## config.mk

```make
export PLATFORM = asap7
export DESIGN_NAME = dilate_flat
export DESIGN_NICKNAME = d
export VERILOG_FILES = /design/src/rtl/dilate_if.sv /design/src/rtl/dilate.sv /design/src/flat_wrapper.sv
export SDC_FILE = /design/constraint.sdc
export NUM_CORES = 1
export LEC_CHECK = 0
export BUFFER_PORTS_ARGS = -buffer_cell BUFx2_ASAP7_75t_R
export CAP_MARGIN = 20
export CORE_ASPECT_RATIO = 0.9
export CORE_MARGIN = 2
export CORE_UTILIZATION = 55
export CORNER = TC
export CTS_CLUSTER_SIZE = 14
export DETAILED_ROUTE_END_ITERATION = 16
export MAX_ROUTING_LAYER = M5
export PLACE_DENSITY = 0.73
export RECOVER_POWER = 100
export SLEW_MARGIN = 40
export SYNTH_ARGS = -nofsm -noshare
export SYNTH_HDL_FRONTEND = slang
export SYNTH_SLANG_ARGS = --single-unit
```

## constraint.sdc

```tcl
# times in ps, capacitances in fF
create_clock -name PCLK -period 505 [get_ports PCLK]
set_clock_uncertainty 15 [all_clocks]
set_input_delay 101 -clock PCLK [delete_from_list [all_inputs] [get_ports PCLK]]
set_output_delay 101 -clock PCLK [all_outputs]
set_load 0.5 [all_outputs]
```

## src/rtl/dilate_if.sv

```systemverilog
// Pixel-stream bundle for the mask dilation stage: VTC counters, input mask
// pixel and dilated output pixel.
interface dilate_if;
    logic [11:0] VtcHCnt;
    logic [10:0] VtcVCnt;
    logic        render_i;
    logic        render_o;

    modport master (output VtcHCnt, VtcVCnt, render_i, input render_o);
    modport slave  (input VtcHCnt, VtcVCnt, render_i, output render_o);
endinterface

```

## src/rtl/dilate.sv

```systemverilog
// 3x3 binary dilation of a VTC-timed mask stream. Two line buffers plus a
// column shift window; output is centred one pixel and one line behind.
module dilate #(
    parameter int H_ACTIVE = 320,
    parameter int V_ACTIVE = 240
) (
    input logic     PCLK,
    input logic     RST_N,
    dilate_if.slave vtc
);
    localparam int          AW     = $clog2(H_ACTIVE);
    localparam logic [11:0] H_LIM  = 12'(H_ACTIVE);
    localparam logic [11:0] H_LAST = 12'(H_ACTIVE - 1);
    localparam logic [10:0] V_LIM  = 11'(V_ACTIVE);

    logic          act;
    logic [AW-1:0] hidx;
    logic          p1, p2, m1, m2, mh1, mh2, mv1, w;
    logic [2:0]    col0;
    logic [2:0]    col1_q, col1_d, col2_q, col2_d;
    logic [1:0]    rows_valid_q, rows_valid_d;
    logic          render_o_q, render_o_d;
    logic          lb1_q [H_ACTIVE];
    logic          lb2_q [H_ACTIVE];

    always_comb begin
        act  = (vtc.VtcHCnt < H_LIM) && (vtc.VtcVCnt < V_LIM);
        hidx = vtc.VtcHCnt[AW-1:0];
        p1   = lb1_q[hidx];
        p2   = lb2_q[hidx];
        mv1  = vtc.VtcVCnt >= 11'd1;
        // Rows only count once fully written since the last frame start/reset
        m1   = mv1 && (rows_valid_q >= 2'd1);
        m2   = (vtc.VtcVCnt >= 11'd2) && (rows_valid_q >= 2'd2);
        mh1  = vtc.VtcHCnt >= 12'd1;
        mh2  = vtc.VtcHCnt >= 12'd2;
        col0 = {p2 & m2, p1 & m1, vtc.render_i};
        w    = (|col0) | (|(col1_q & {3{mh1}})) | (|(col2_q & {3{mh2}}));

        col1_d       = col1_q;
        col2_d       = col2_q;
        rows_valid_d = rows_valid_q;
        if (act) begin
            col2_d = col1_q;
            col1_d = col0;
            if (vtc.VtcHCnt == 12'd0 && vtc.VtcVCnt == 11'd0)
                rows_valid_d = 2'd0;
            else if (vtc.VtcHCnt == H_LAST && rows_valid_q != 2'd2)
                rows_valid_d = rows_valid_q + 2'd1;
        end

        render_o_d = (act && mh1 && mv1) ? w : 1'b0;
    end

    always_ff @(posedge PCLK or negedge RST_N) begin
        if (!RST_N) begin
            col1_q       <= '0;
            col2_q       <= '0;
            rows_valid_q <= '0;
            render_o_q   <= 1'b0;
        end else begin
            col1_q       <= col1_d;
            col2_q       <= col2_d;
            rows_valid_q <= rows_valid_d;
            render_o_q   <= render_o_d;
        end
    end

    // Line buffers are unreset storage; stale content is masked by rows_valid
    always_ff @(posedge PCLK) begin
        if (act) begin
            lb2_q[hidx] <= lb1_q[hidx];
            lb1_q[hidx] <= vtc.render_i;
        end
    end

    assign vtc.render_o = render_o_q;
endmodule

```

## src/flat_wrapper.sv

```systemverilog
// flat-port wrapper written by rule: the top's interface ports become plain ports
module dilate_flat 
#(
    parameter int H_ACTIVE = 320,
    parameter int V_ACTIVE = 240
)
  (PCLK, RST_N, vtc_VtcHCnt, vtc_VtcVCnt, vtc_render_i, vtc_render_o);
  dilate_if vtc_i ();
  input logic PCLK;
  input logic RST_N;
  input wire logic [$bits(vtc_i.VtcHCnt)-1:0] vtc_VtcHCnt;
  input wire logic [$bits(vtc_i.VtcVCnt)-1:0] vtc_VtcVCnt;
  input wire logic [$bits(vtc_i.render_i)-1:0] vtc_render_i;
  output wire logic [$bits(vtc_i.render_o)-1:0] vtc_render_o;
  assign vtc_i.VtcHCnt = vtc_VtcHCnt;
  assign vtc_i.VtcVCnt = vtc_VtcVCnt;
  assign vtc_i.render_i = vtc_render_i;
  assign vtc_render_o = vtc_i.render_o;
  dilate #(.H_ACTIVE(H_ACTIVE), .V_ACTIVE(V_ACTIVE)) u_core (.PCLK(PCLK), .RST_N(RST_N), .vtc(vtc_i));
endmodule
```

Yosys cells after proc, flatten, opt, wreduce, memory -nomap -nowiden
Memory sizes are Yosys's and may differ from the RTL's.
Cells that the tools add are included.
{"block": "totals", "memories": 2, "word_cells": 42, "ramBits": 640, "inputBits": 26, "reg_bits": 9}
{"block": "classes", "n_mux": 5, "n_addsub": 1, "n_bitwise": 6, "reduce_logical": 14, "eq_ne": 2, "order_cmp": 8}
{"memory": "u_core.lb1_q", "words": 320, "word_bits": 1, "read_ports": 1, "rd_ports_with_merged_regs": 0, "write_ports": 1, "line_no": "dilate.sv:23", "rtl": "logic lb1_q [H_ACTIVE];"}
{"memory": "u_core.lb2_q", "words": 320, "word_bits": 1, "read_ports": 1, "rd_ports_with_merged_regs": 0, "write_ports": 1, "line_no": "dilate.sv:24", "rtl": "logic lb2_q [H_ACTIVE];"}
{"cell": "equality test 12 x 9 -> 1 bit, second input constant", "count": 1}
{"cell": "greater-or-equal comparator 12 x 1 -> 1 bit, second input constant", "count": 1}
{"cell": "greater-or-equal comparator 12 x 2 -> 1 bit, second input constant", "count": 1}
{"cell": "logical NOT 12 bit", "count": 1}
{"cell": "< comparator 12 x 9 -> 1 bit, second input constant", "count": 1}
{"cell": "greater-or-equal comparator 11 x 1 -> 1 bit, second input constant", "count": 1}
{"cell": "greater-or-equal comparator 11 x 2 -> 1 bit, second input constant", "count": 1}
{"cell": "logical NOT 11 bit", "count": 1}
{"cell": "< comparator 11 x 8 -> 1 bit, second input constant", "count": 1}
{"cell": "OR reduction 3 bit", "count": 3}
{"cell": "logical AND 1 bit", "count": 7}
{"cell": "bitwise AND 3 bit", "count": 2}
{"cell": "2-to-1 mux 2 bit", "count": 2}
{"cell": "2-to-1 mux 1 bit", "count": 3}
{"cell": "adder 2 x 1 -> 2 bit, second input constant", "count": 1}
{"cell": "bitwise AND 1 bit", "count": 2}
{"cell": "greater-or-equal comparator 2 x 1 -> 1 bit, second input constant", "count": 1}
{"cell": "greater-or-equal comparator 2 bit, second input constant", "count": 1}
{"cell": "inequality test 2 bit, second input constant", "count": 1}
{"cell": "OR 1 bit", "count": 2}
{"cell": "AND reduction 2 bit", "count": 1}
{"cell": "nonzero test 2 bit", "count": 1}

Depth between registers and ports, before layout
Gate-level depths: netlist of the first run.
{"block": "depth", "ltp_word": 7, "ltp_mapped": 14}

Worst setup path after synthesis of the first run
OpenSTA, ideal clock, no wires.
{"block": "synth_timing", "path_type": "input to register", "start": "input port vtc_VtcHCnt[0]", "end": "register u_core.render_o_q, in the netlist u_core.vtc.render_o", "required_ps": 481.2, "cell_stages": 13, "setup_ps": 8.8, "arrival_ps": 436.4, "setup_slack_ps": 44.8, "cell_sequence": "BUFx6f -> BUFx6f -> BUFx6f -> BUFx4f -> BUFx2 -> NAND2x1 -> OA211x2 -> OA33x2 -> AND3x1 -> OR4x1 -> AO31x2 -> OA21x2 -> OA31x2"}
{"block": "synth_via", "elab_chain_cells": 6}
{"element": "start, declared", "line_no": "flat_wrapper.sv:11", "rtl": "input wire logic [$bits(vtc_i.VtcHCnt)-1:0] vtc_VtcHCnt;"}
{"element": "memory (320 x 1 bit), or another cell as far along"}
{"element": "bitwise AND 1 bit or bitwise AND 3 bit (tied branches)", "line_no": "dilate.sv:37, dilate.sv:38"}
{"element": "OR reduction 3 bit", "line_no": "dilate.sv:38", "rtl": "w = (|col0) | (|(col1_q & {3{mh1}})) | (|(col2_q & {3{mh2}}));"}
{"element": "OR 1 bit (2 in series)", "line_no": "dilate.sv:38"}
{"element": "2-to-1 mux 1 bit *", "line_no": "dilate.sv:52", "rtl": "render_o_d = (act && mh1 && mv1) ? w : 1'b0;"}
{"element": "via u_core.render_o_d", "line_no": "dilate.sv:22", "rtl": "logic render_o_q, render_o_d;"}
{"element": "end signal, assigned", "line_no": "dilate.sv:65", "rtl": "render_o_q <= render_o_d;"}
{"element": "end, declared", "line_no": "dilate.sv:22"}
The timed path passes the listed nets; every way through them passes the cells marked *.
A chain may end at the register's enable or synchronous reset.

Final worst setup path of the first run
{"block": "layout_timing", "start": "input port vtc_VtcHCnt[1]", "end": "memory u_core.lb2_q[201]"}
{"block": "layout_via", "elab_chain_cells": 4}
{"element": "< comparator 12 x 9 -> 1 bit", "line_no": "dilate.sv:27", "rtl": "act = (vtc.VtcHCnt < H_LIM) && (vtc.VtcVCnt < V_LIM);"}
{"element": "logical AND 1 bit", "line_no": "dilate.sv:27"}
{"element": "2-to-1 mux 1 bit", "line_no": "dilate.sv:71", "rtl": "if (act) begin"}
{"element": "2-to-1 mux 1 bit (not written as such)", "line_no": "dilate.sv:72", "rtl": "lb2_q[hidx] <= lb1_q[hidx];"}
{"element": "end, declared", "line_no": "dilate.sv:24"}
Several ways; a longest one is shown, not always the timed one.

==> impl_metrics.yaml, run 1 <==
setup_path:
  crit_path_frequent_cell: "AO21x1"
  cp.arrival_ps: 543
  worstSetupEndpointType: "flip-flop"
  startpoint_type: "primary input"
  path_cells: "BUFx2 > BUFx10 > BUFx2 > OA211x2 > OA33x2 > AO21x1 > AND4x1 > AO22x1 > AO21x1 > BUFx6f > BUFx6f > AO21x1"
  crit_type: "in2reg"
  max_stage_delay_ps: 49
  r2r-end: "u_core.lb2_q[201]"
  required_ps: 579
  ff2ff_path_depth: 10
  cp_top_family: "compound AO/OA/AOI/OAI gates"
  critPathSlowestCell: "AO21x1"
  reg2reg_setup_slack_ps: 79
  regToRegStartpoint: "u_core.lb1_q[253]"
  worst-path-buf-inv: 5
  cp_max_fo: 39
detailed_routing:
  routed_via_density: 8.13
  drc: 0
  avgRoutedWirePerCell_um: 2.60
  drt_iter0_drc: 882
  wl_m3_um: 4910
  num_vias: 33252
  drtAntennaViolNets: 0
  wl_um: 10600
  firstDrtPassIters: 4
  m4_length_um: 1360
  wl_m2_um: 4210
die:
  start_util: 0.559
  core_um2: 836
  dieWidth_um: 34.7
  fp.dieH_um: 31.7
  die_area_mm2: 0.00110
  ios: 27
  rows: 101
placed_design:
  dp_hpwl_um: 6990
  dp_cells: 4028
  port_buffers: 26
  place_congestion: 0.641
power_and_ir_drop:
  leakage_nw: 464
  vdd_drop_max_v: 0.00383
  power_density_mw_per_mm2: 6200
  power_mw: 3.05
clocking:
  hold_buffers: 2
  cts-resized-gates: 0
  clock_path_buffers: 3
  cts_buffers: 52
  clock-sinks: 649
  cts_root_buf: "BUFx8"
  cts_tree: "done"
  cts.clk_slew.worst_paths_ps: 13
  postCtsSetupRepairBufs: 0
  h-tree-depth: 2
  clk_latency_ps: 106
timing:
  fin_setup_tns_ps: 0
  slew_headroom: 0.315
  slew_violations: 0
  hold_viol: 0
  timing.fmax_mhz: 2130
  setup_viol: 0
  post-route-period-util: 0.929
  rsz0062_at_grt: "no"
  fin_crit_ps: 469
  worst_pin_slew_ps: 219
  fin_hold_ws_ps: 13.5
synthesis:
  yosysSeqAreaShare: 0.406
  avgSynthCellArea_um2: 0.122
  synth_seq_cells: 649
  ys_types: 33
  ys_top_cells_by_area: "DFFHQNx1 (40%), AO21x1 (11%), NAND2x1 (11%)"
  syn_area_um2: 468
  synth_top_area_share: 0.399
  syn-instance-count: 3820
  yosysTopAreaCell: "DFFHQNx1"
  ys_warn_count: 1
final_layout:
  nets: 3858
  drive_above_1_share: 0.219
  final_cells: 4088
  finish.utilization: 0.589
  area_delta_synth_final_pct: 5.39
  n_antenna_cell: 0
status:
  status: "finished, final reports clean"
global_route:
  track_usage: 0.146
  grt_start_max_net_pins: 101
  grt_pass1_vias: 28511
  grt_pass1_wl_um: 15900
  overflow: 0
run:
  max_cap_violations: 0
min_path:
  hp-class: "in2async"
[power breakdown]
part           total [mW]  internal [mW]  switching [mW]
registers            1.53           1.53         0.00328
clock network        1.24          0.679           0.559
logic               0.284          0.118           0.166
[per-stage QoR]
stage | area [µm²] | worst slack [ps]
after detailed placement | 477 | -24.1
final | 493 | 36.0
after CTS | 494 | 77.6
after global routing | 493 | 33.5
after floorplan | 468 | 44.8
after global placement | 477 | -21.8
[worst max-delay path by stage]
stage / from / slack [ps] / to / cells past startpoint
6_report: vtc_VtcHCnt[1] / 36 / u_core.lb2_q[201] / 12
5_1_grt: vtc_VtcHCnt[0] / 34 / u_core.vtc.render_o / 13
4_1_cts: vtc_VtcHCnt[1] / 78 / u_core.lb2_q[195] / 11
3_5_place_dp: vtc_VtcHCnt[1] / -24 / u_core.lb2_q[195] / 11
3_3_place_gp: vtc_VtcHCnt[1] / -22 / u_core.lb2_q[138] / 11
2_1_floorplan: vtc_VtcHCnt[0] / 45 / u_core.vtc.render_o / 13
[synth_stat cells]
master and n:
AND2x2 33, AND2x4 4, AND3x1 325, AND4x1 8
AO21x1 573, AO21x2 1, AO221x1 3, AO22x1 1
AO31x2 1, AO32x1 2, AO33x2 8, AOI21x1 2
BUFx12f 4, BUFx2 205, BUFx3 62, BUFx4f 7
BUFx6f 19, DFFASRHQNx1 9, DFFHQNx1 640, INVx1 325
INVx2 1, NAND2x1 564, NOR2x1 479, OA211x2 301
OA21x2 117, OA31x2 1, OA33x2 58, OAI21x1 1
OR2x2 10, OR3x1 42, OR4x1 7, OR5x1 6
TIEHIx1 1
[cells by family after synthesis]
group | Yosys count | share of synthesized area
other | 1 | 0.0000935
buffers and inverters | 623 | 0.0840
and+or+nand+nor | 1478 | 0.278
AOI/OAI and AO/OA | 1069 | 0.232
DFF | 649 | 0.406
[registers in the layout, indices dropped and copies added (netlist names)]
name	flops
u_core.col1_q	3
u_core.vtc.render_o	1
u_core.lb1_q	320
u_core.lb2_q	320
u_core.rows_valid_q	2
u_core.col2_q	3
[worst reg2reg max path: stages (launching register included)]
cell and delay, ps:
DFFHQNx1 59, NAND2x1 11, OA211x2 37, OA33x2 42
AND4x1 22, OR2x2 23, OR5x1 45, AO21x1 49
BUFx6f 40, BUFx6f 36, AO21x1 33
[area by class of cell]
cell class                 count  area (µm²)
clock buffer                  54        16.1
clock inverter                 3       0.875
fill                        4425         343
inverter                     326        14.3
multi-input combinational   2547         238
sequential                   649         190
tap                          253        7.38
tie                            9       0.394
timing repair buffer         247        25.6
[placed cells by master (no fill, tap or decap), types with 10 or more instances in the layout]
| cell | Yosys | routed |
|---|---|---|
| BUFx3 | 62 | 100 |
| AND3x1 | 325 | 325 |
| INVx1 | 325 | 324 |
| NOR2x1 | 479 | 479 |
| AO21x1 | 573 | 573 |
| AND2x2 | 33 | 35 |
| NAND2x1 | 564 | 564 |
| BUFx2 | 205 | 73 |
| OR3x1 | 42 | 42 |
| DFFHQNx1 | 640 | 640 |
| OR2x2 | 10 | 10 |
| BUFx16f | 0 | 47 |
| OA21x2 | 117 | 117 |
| OA211x2 | 301 | 301 |
| BUFx6f | 19 | 69 |
| OA33x2 | 58 | 58 |
[per-layer routing]
layer  vias up  track usage  part of all wire
M1       12848            -                 -
M2       18107        0.294              0.40
M3        2172        0.216              0.46
M4         125       0.0223              0.13
M5           0       0.0129             0.013
M6           0            -                 0
M7           -            -                 0
Power figures use the tool's default switching activity.
==> run 2, diff against run 1 <==
--- a/config.mk
+++ b/config.mk
@@ -14,7 +14,7 @@
 export CTS_CLUSTER_SIZE = 14
 export DETAILED_ROUTE_END_ITERATION = 16
 export MAX_ROUTING_LAYER = M5
-export PLACE_DENSITY = 0.73
+export PLACE_DENSITY = 0.74
 export RECOVER_POWER = 100
 export SLEW_MARGIN = 40
 export SYNTH_ARGS = -nofsm -noshare
==> run 2 against run 1 <==
  * Sequential share of layout area up 0.19 points
  * Final area decreased by 0.48%
  * Via count increased by 0.28%
  * Global-route usage barely moved
  * Clock power hardly changed
  * Power about the same
  * First-iteration DRC count up 13%
  * Combinational power down 2%
  * Fmax down 4.2%
  * Count of clock-buffer cells in the layout rose by 2
==> impl_metrics.yaml, run 2 (same netlist as run 1, synthesis figures left out) <==
status:
  status: "finished, final reports clean"
timing:
  timing.fmax_mhz: 2040
  hold_viol: 0
  setup_viol: 0
  rsz0062_at_grt: "no"
  slew_violations: 0
  slew_headroom: 0.294
  worst_pin_slew_ps: 226
  fin_setup_tns_ps: 0
  fin_crit_ps: 490
  post-route-period-util: 0.970
clocking:
  clk_latency_ps: 104
  cts_buffers: 52
  clock_path_buffers: 3
  hold_buffers: 2
  h-tree-depth: 2
  cts_root_buf: "BUFx8"
  cts_tree: "done"
  cts.clk_slew.worst_paths_ps: 14
  postCtsSetupRepairBufs: 0
  clock-sinks: 649
  cts-resized-gates: 0
power_and_ir_drop:
  leakage_nw: 460
  power_mw: 3.05
  vdd_drop_max_v: 0.00291
  power_density_mw_per_mm2: 6220
detailed_routing:
  drtAntennaViolNets: 0
  num_vias: 33344
  drc: 0
  firstDrtPassIters: 4
  routed_via_density: 8.19
  drt_iter0_drc: 999
  avgRoutedWirePerCell_um: 2.60
  wl_um: 10600
final_layout:
  regArea_um2: 190
  most-common-layout-cells: "DFFHQNx1 (640), AO21x1 (573), NAND2x1 (564), NOR2x1 (479), AND3x1 (325)"
  final_cells: 4071
  reg_top3: "u_core.lb1_q x320, u_core.lb2_q x320"
  multi_input_area_um2: 238
  area_delta_synth_final_pct: 4.88
  drive_above_1_share: 0.216
  fin_area_um2: 491
  nets: 3841
  final_common_cell: "DFFHQNx1"
  fillers: 4355
  n_antenna_cell: 0
global_route:
  grt_pass1_vias: 28417
  overflow: 0
  grt_pass1_wl_um: 15800
  grt_start_max_net_pins: 81
  track_usage: 0.146
die:
  ios: 27
  dieWidth_um: 34.7
  rows: 101
  die_area_mm2: 0.00110
  start_util: 0.559
  fp.dieH_um: 31.7
  core_um2: 836
placed_design:
  place_congestion: 0.649
  dp_cells: 4011
  dp_hpwl_um: 6880
  dpl_cell_area_um2: 476
  port_buffers: 26
setup_path:
  cp.arrival_ps: 564
  max_stage_delay_ps: 63
  worstSetupEndpointType: "flip-flop"
  startpoint_type: "primary input"
  required_ps: 580
  crit_type: "in2reg"
  path_cells: "BUFx2 > INVx3 > BUFx3 > BUFx2 > OA211x2 > OR3x1 > OA211x2 > OA33x2 > AO21x2 > BUFx6f > AND3x1 > AO21x1"
  worst-path-buf-inv: 5
  cp_top_family: "compound AO/OA/AOI/OAI gates"
  critPathSlowestCell: "OA211x2"
  cp_max_fo: 41
min_path:
  hp-class: "in2async"
run:
  max_cap_violations: 0
==> run 2: worst paths after layout <==
| kind | startpoint | end | slack (ps) | depth (start not counted) |
|---|---|---|---|---|
| setup / recovery | vtc_VtcHCnt[1] | u_core.lb2_q[256] | 15 | 12 |
| max in group asynchronous | RST_N | u_core.col1_q[2] | 442 | 3 |
| min in group PCLK | vtc_render_i | u_core.lb1_q[215] | 33 | 2 |
| hold reg to reg | u_core.col1_q[1] | u_core.col2_q[1] | 50 | 1 |
| setup reg to reg | u_core.lb1_q[221] | u_core.lb2_q[174] | 69 | 10 |
| hold / removal | RST_N | u_core.col2_q[0] | 12 | 3 |
==> run 2: layer usage <==
metal | vias up | GRT usage | wire length, µm
M7 | - | - | 0
M6 | 0 | - | 0
M5 | 0 | 0.0137 | 142
M2 | 18275 | 0.290 | 4190
M4 | 136 | 0.0233 | 1320
M1 | 12814 | - | -
M3 | 2119 | 0.218 | 4950
==> run 2: power by group <==
group / internal (mW) / total [mW] / switching (mW)
logic: 0.114 / 0.279 / 0.165
registers: 1.53 / 1.53 / 0.00337
clock network: 0.689 / 1.24 / 0.552
total: 2.33 / 3.05 / 0.721
==> run 2: final cells by class <==
| class | instances | share of cell area |
|---|---|---|
| clock inverter | 1 | 0.000713 |
| inverter | 326 | 0.0292 |
| timing repair buffer | 230 | 0.0476 |
| multi-input combinational | 2547 | 0.486 |
| sequential | 649 | 0.387 |
| tie | 9 | 0.000802 |
| clock buffer | 56 | 0.0336 |
| tap | 253 | 0.0150 |
==> run 2: metrics by stage <==
step / setup slack, ps / hold WS (ps) / utilization
final: 15.4 / 12.4 / 0.587
after global routing: 30.7 / 7.10 / 0.587
after CTS: 80.3 / 6.56 / 0.589
after detailed placement: -19.2 / 49.8 / 0.569
after global placement: -18.3 / 48.7 / 0.569
after floorplan: 44.8 / 46.4 / -
==> run 2: worst min-delay path: stages <==
cell and delay, ps:
BUFx2 13, BUFx2 15, BUFx2 29
==> run 3, diff against run 2 <==
--- a/config.mk
+++ b/config.mk
@@ -7,14 +7,16 @@
 export LEC_CHECK = 0
 export BUFFER_PORTS_ARGS = -buffer_cell BUFx2_ASAP7_75t_R
 export CAP_MARGIN = 20
+export CELL_PAD_IN_SITES_DETAIL_PLACEMENT = 2
+export CELL_PAD_IN_SITES_GLOBAL_PLACEMENT = 2
 export CORE_ASPECT_RATIO = 0.9
 export CORE_MARGIN = 2
-export CORE_UTILIZATION = 55
+export CORE_UTILIZATION = 42
 export CORNER = TC
 export CTS_CLUSTER_SIZE = 14
 export DETAILED_ROUTE_END_ITERATION = 16
 export MAX_ROUTING_LAYER = M5
-export PLACE_DENSITY = 0.74
+export PLACE_DENSITY = 0.82
 export RECOVER_POWER = 100
 export SLEW_MARGIN = 40
 export SYNTH_ARGS = -nofsm -noshare
==> run 3 against run 2 <==
  * Fmax up 2.9%
  * Count of clock-buffer cells in the layout did not move
  * Register-to-register slack improved by 13 ps
==> impl_metrics.yaml, run 3 (same netlist as run 1, synthesis figures left out) <==
status:
  status: "finished, final reports clean"
setup_path:
  cp_top_family: "compound AO/OA/AOI/OAI gates"
  regToRegStartpoint: "u_core.lb1_q[155]"
  worst-path-buf-inv: 5
  worstSetupEndpointType: "flip-flop"
  crit_path_frequent_cell: "BUFx2"
  crit_type: "in2reg"
  startpoint_type: "primary input"
  crit_path_start: "vtc_VtcHCnt[1]"
  critPathSlowestCell: "OA211x2"
  path_cells: "BUFx2 > BUFx6f > BUFx2 > OA211x2 > OA33x2 > AO21x1 > AND4x1 > AO22x1 > AO21x2 > BUFx6f > BUFx2 > AO21x1"
  cp.arrival_ps: 553
  required_ps: 583
  max_stage_delay_ps: 59
  cp_max_fo: 23
global_route:
  grt_pass1_vias: 31779
  grt_pass1_wl_um: 18300
  overflow: 0
  track_usage: 0.134
  grt_start_max_net_pins: 68
timing:
  hold_viol: 0
  fin_crit_ps: 476
  setup_ws_ps: 29.4
  timing.fmax_mhz: 2100
  post-route-period-util: 0.942
  slew_headroom: 0.452
  fin_setup_tns_ps: 0
  setup_viol: 0
  fin_hold_ws_ps: 23.4
  rsz0062_at_grt: "no"
  slew_violations: 0
  worst_pin_slew_ps: 175
die:
  die_area_mm2: 0.00140
  start_util: 0.426
  rows: 116
  ios: 27
  fp.dieH_um: 35.7
  dieWidth_um: 39.2
  core_mm2: 0.00110
placed_design:
  place_congestion: 0.620
  dp_cells: 4080
  dp_slack_ps: -22.5
  dp_hpwl_um: 8410
  port_buffers: 26
min_path:
  hold_start: "vtc_render_i"
  hp-class: "in2reg"
detailed_routing:
  drtAntennaViolNets: 0
  firstDrtPassIters: 4
  wl_um: 12400
  drc: 0
  routed_via_density: 8.22
  num_vias: 34073
  avgRoutedWirePerCell_um: 3.00
  drt_iter0_drc: 898
power_and_ir_drop:
  leakage_nw: 467
  vdd_drop_max_v: 0.00315
  power_density_mw_per_mm2: 6230
  power_mw: 3.09
clocking:
  h-tree-depth: 2
  postCtsSetupRepairBufs: 0
  cts-resized-gates: 0
  clock-sinks: 649
  clock_path_buffers: 3
  clk_latency_ps: 108
  cts.clk_slew.worst_paths_ps: 15
  cts_tree: "done"
  cts_root_buf: "BUFx8"
  cts_buffers: 52
  hold_buffers: 3
final_layout:
  area_delta_synth_final_pct: 5.97
  most-common-layout-cells: "DFFHQNx1 (640), AO21x1 (573), NAND2x1 (564), NOR2x1 (479), AND3x1 (325)"
  reg_top3: "u_core.lb1_q x320, u_core.lb2_q x320"
  n_antenna_cell: 0
  final_cells: 4143
  nets: 3873
  final_common_cell: "DFFHQNx1"
  drive_above_1_share: 0.222
run:
  max_cap_violations: 0
-- run 3: area by class of cell --
class	count	area, µm²
Multi-Input combinational cell	2547	238
Tie cell	9	0.394
Inverter	326	14.3
Clock buffer	56	16.5
Tap cell	291	8.49
Clock inverter	3	0.642
Timing Repair Buffer	262	27.0
Sequential cell	649	190
Fill cell	7052	604
-- run 3: power breakdown --
part	internal, mW	switching, mW
sequential	1.53	0.00338
clock	0.694	0.571
combinational	0.118	0.172
total	2.34	0.746
-- run 3: final timing paths --
path	to	slack [ps]	cells after the start
worst max-delay path	u_core.lb2_q[75]	29	12
min in group asynchronous	u_core.col1_q[0]	26	4
worst min-delay path	u_core.lb1_q[38]	23	2
worst min register to register	u_core.col2_q[1]	47	1
worst max register to register	u_core.lb2_q[75]	82	10
max in group asynchronous	u_core.col2_q[0]	428	4
-- run 3: routing by layer --
metal | track usage | wire [µm]
M5 | 0.0130 | 161
M3 | 0.212 | 5990
M4 | 0.0154 | 923
M6 | - | 0
M2 | 0.258 | 5330
M7 | - | 0
-- run 3: per-stage QoR --
step | util | instance area [µm²]
4_1_cts | 0.452 | 497
5_1_grt | 0.451 | 496
3_5_place_dp | 0.437 | 480
3_3_place_gp | 0.437 | 480
2_1_floorplan | - | 468
6_report | 0.451 | 496
-- run 3: worst reg2reg max path: stages (launching register included) --
cell      delay, ps
DFFHQNx1         62
NAND2x1          12
OA211x2          36
OA33x2           40
AND3x1           24
OR5x1            49
OA21x2           26
AO21x2           32
BUFx6f           30
BUFx2            51
AO21x1           34
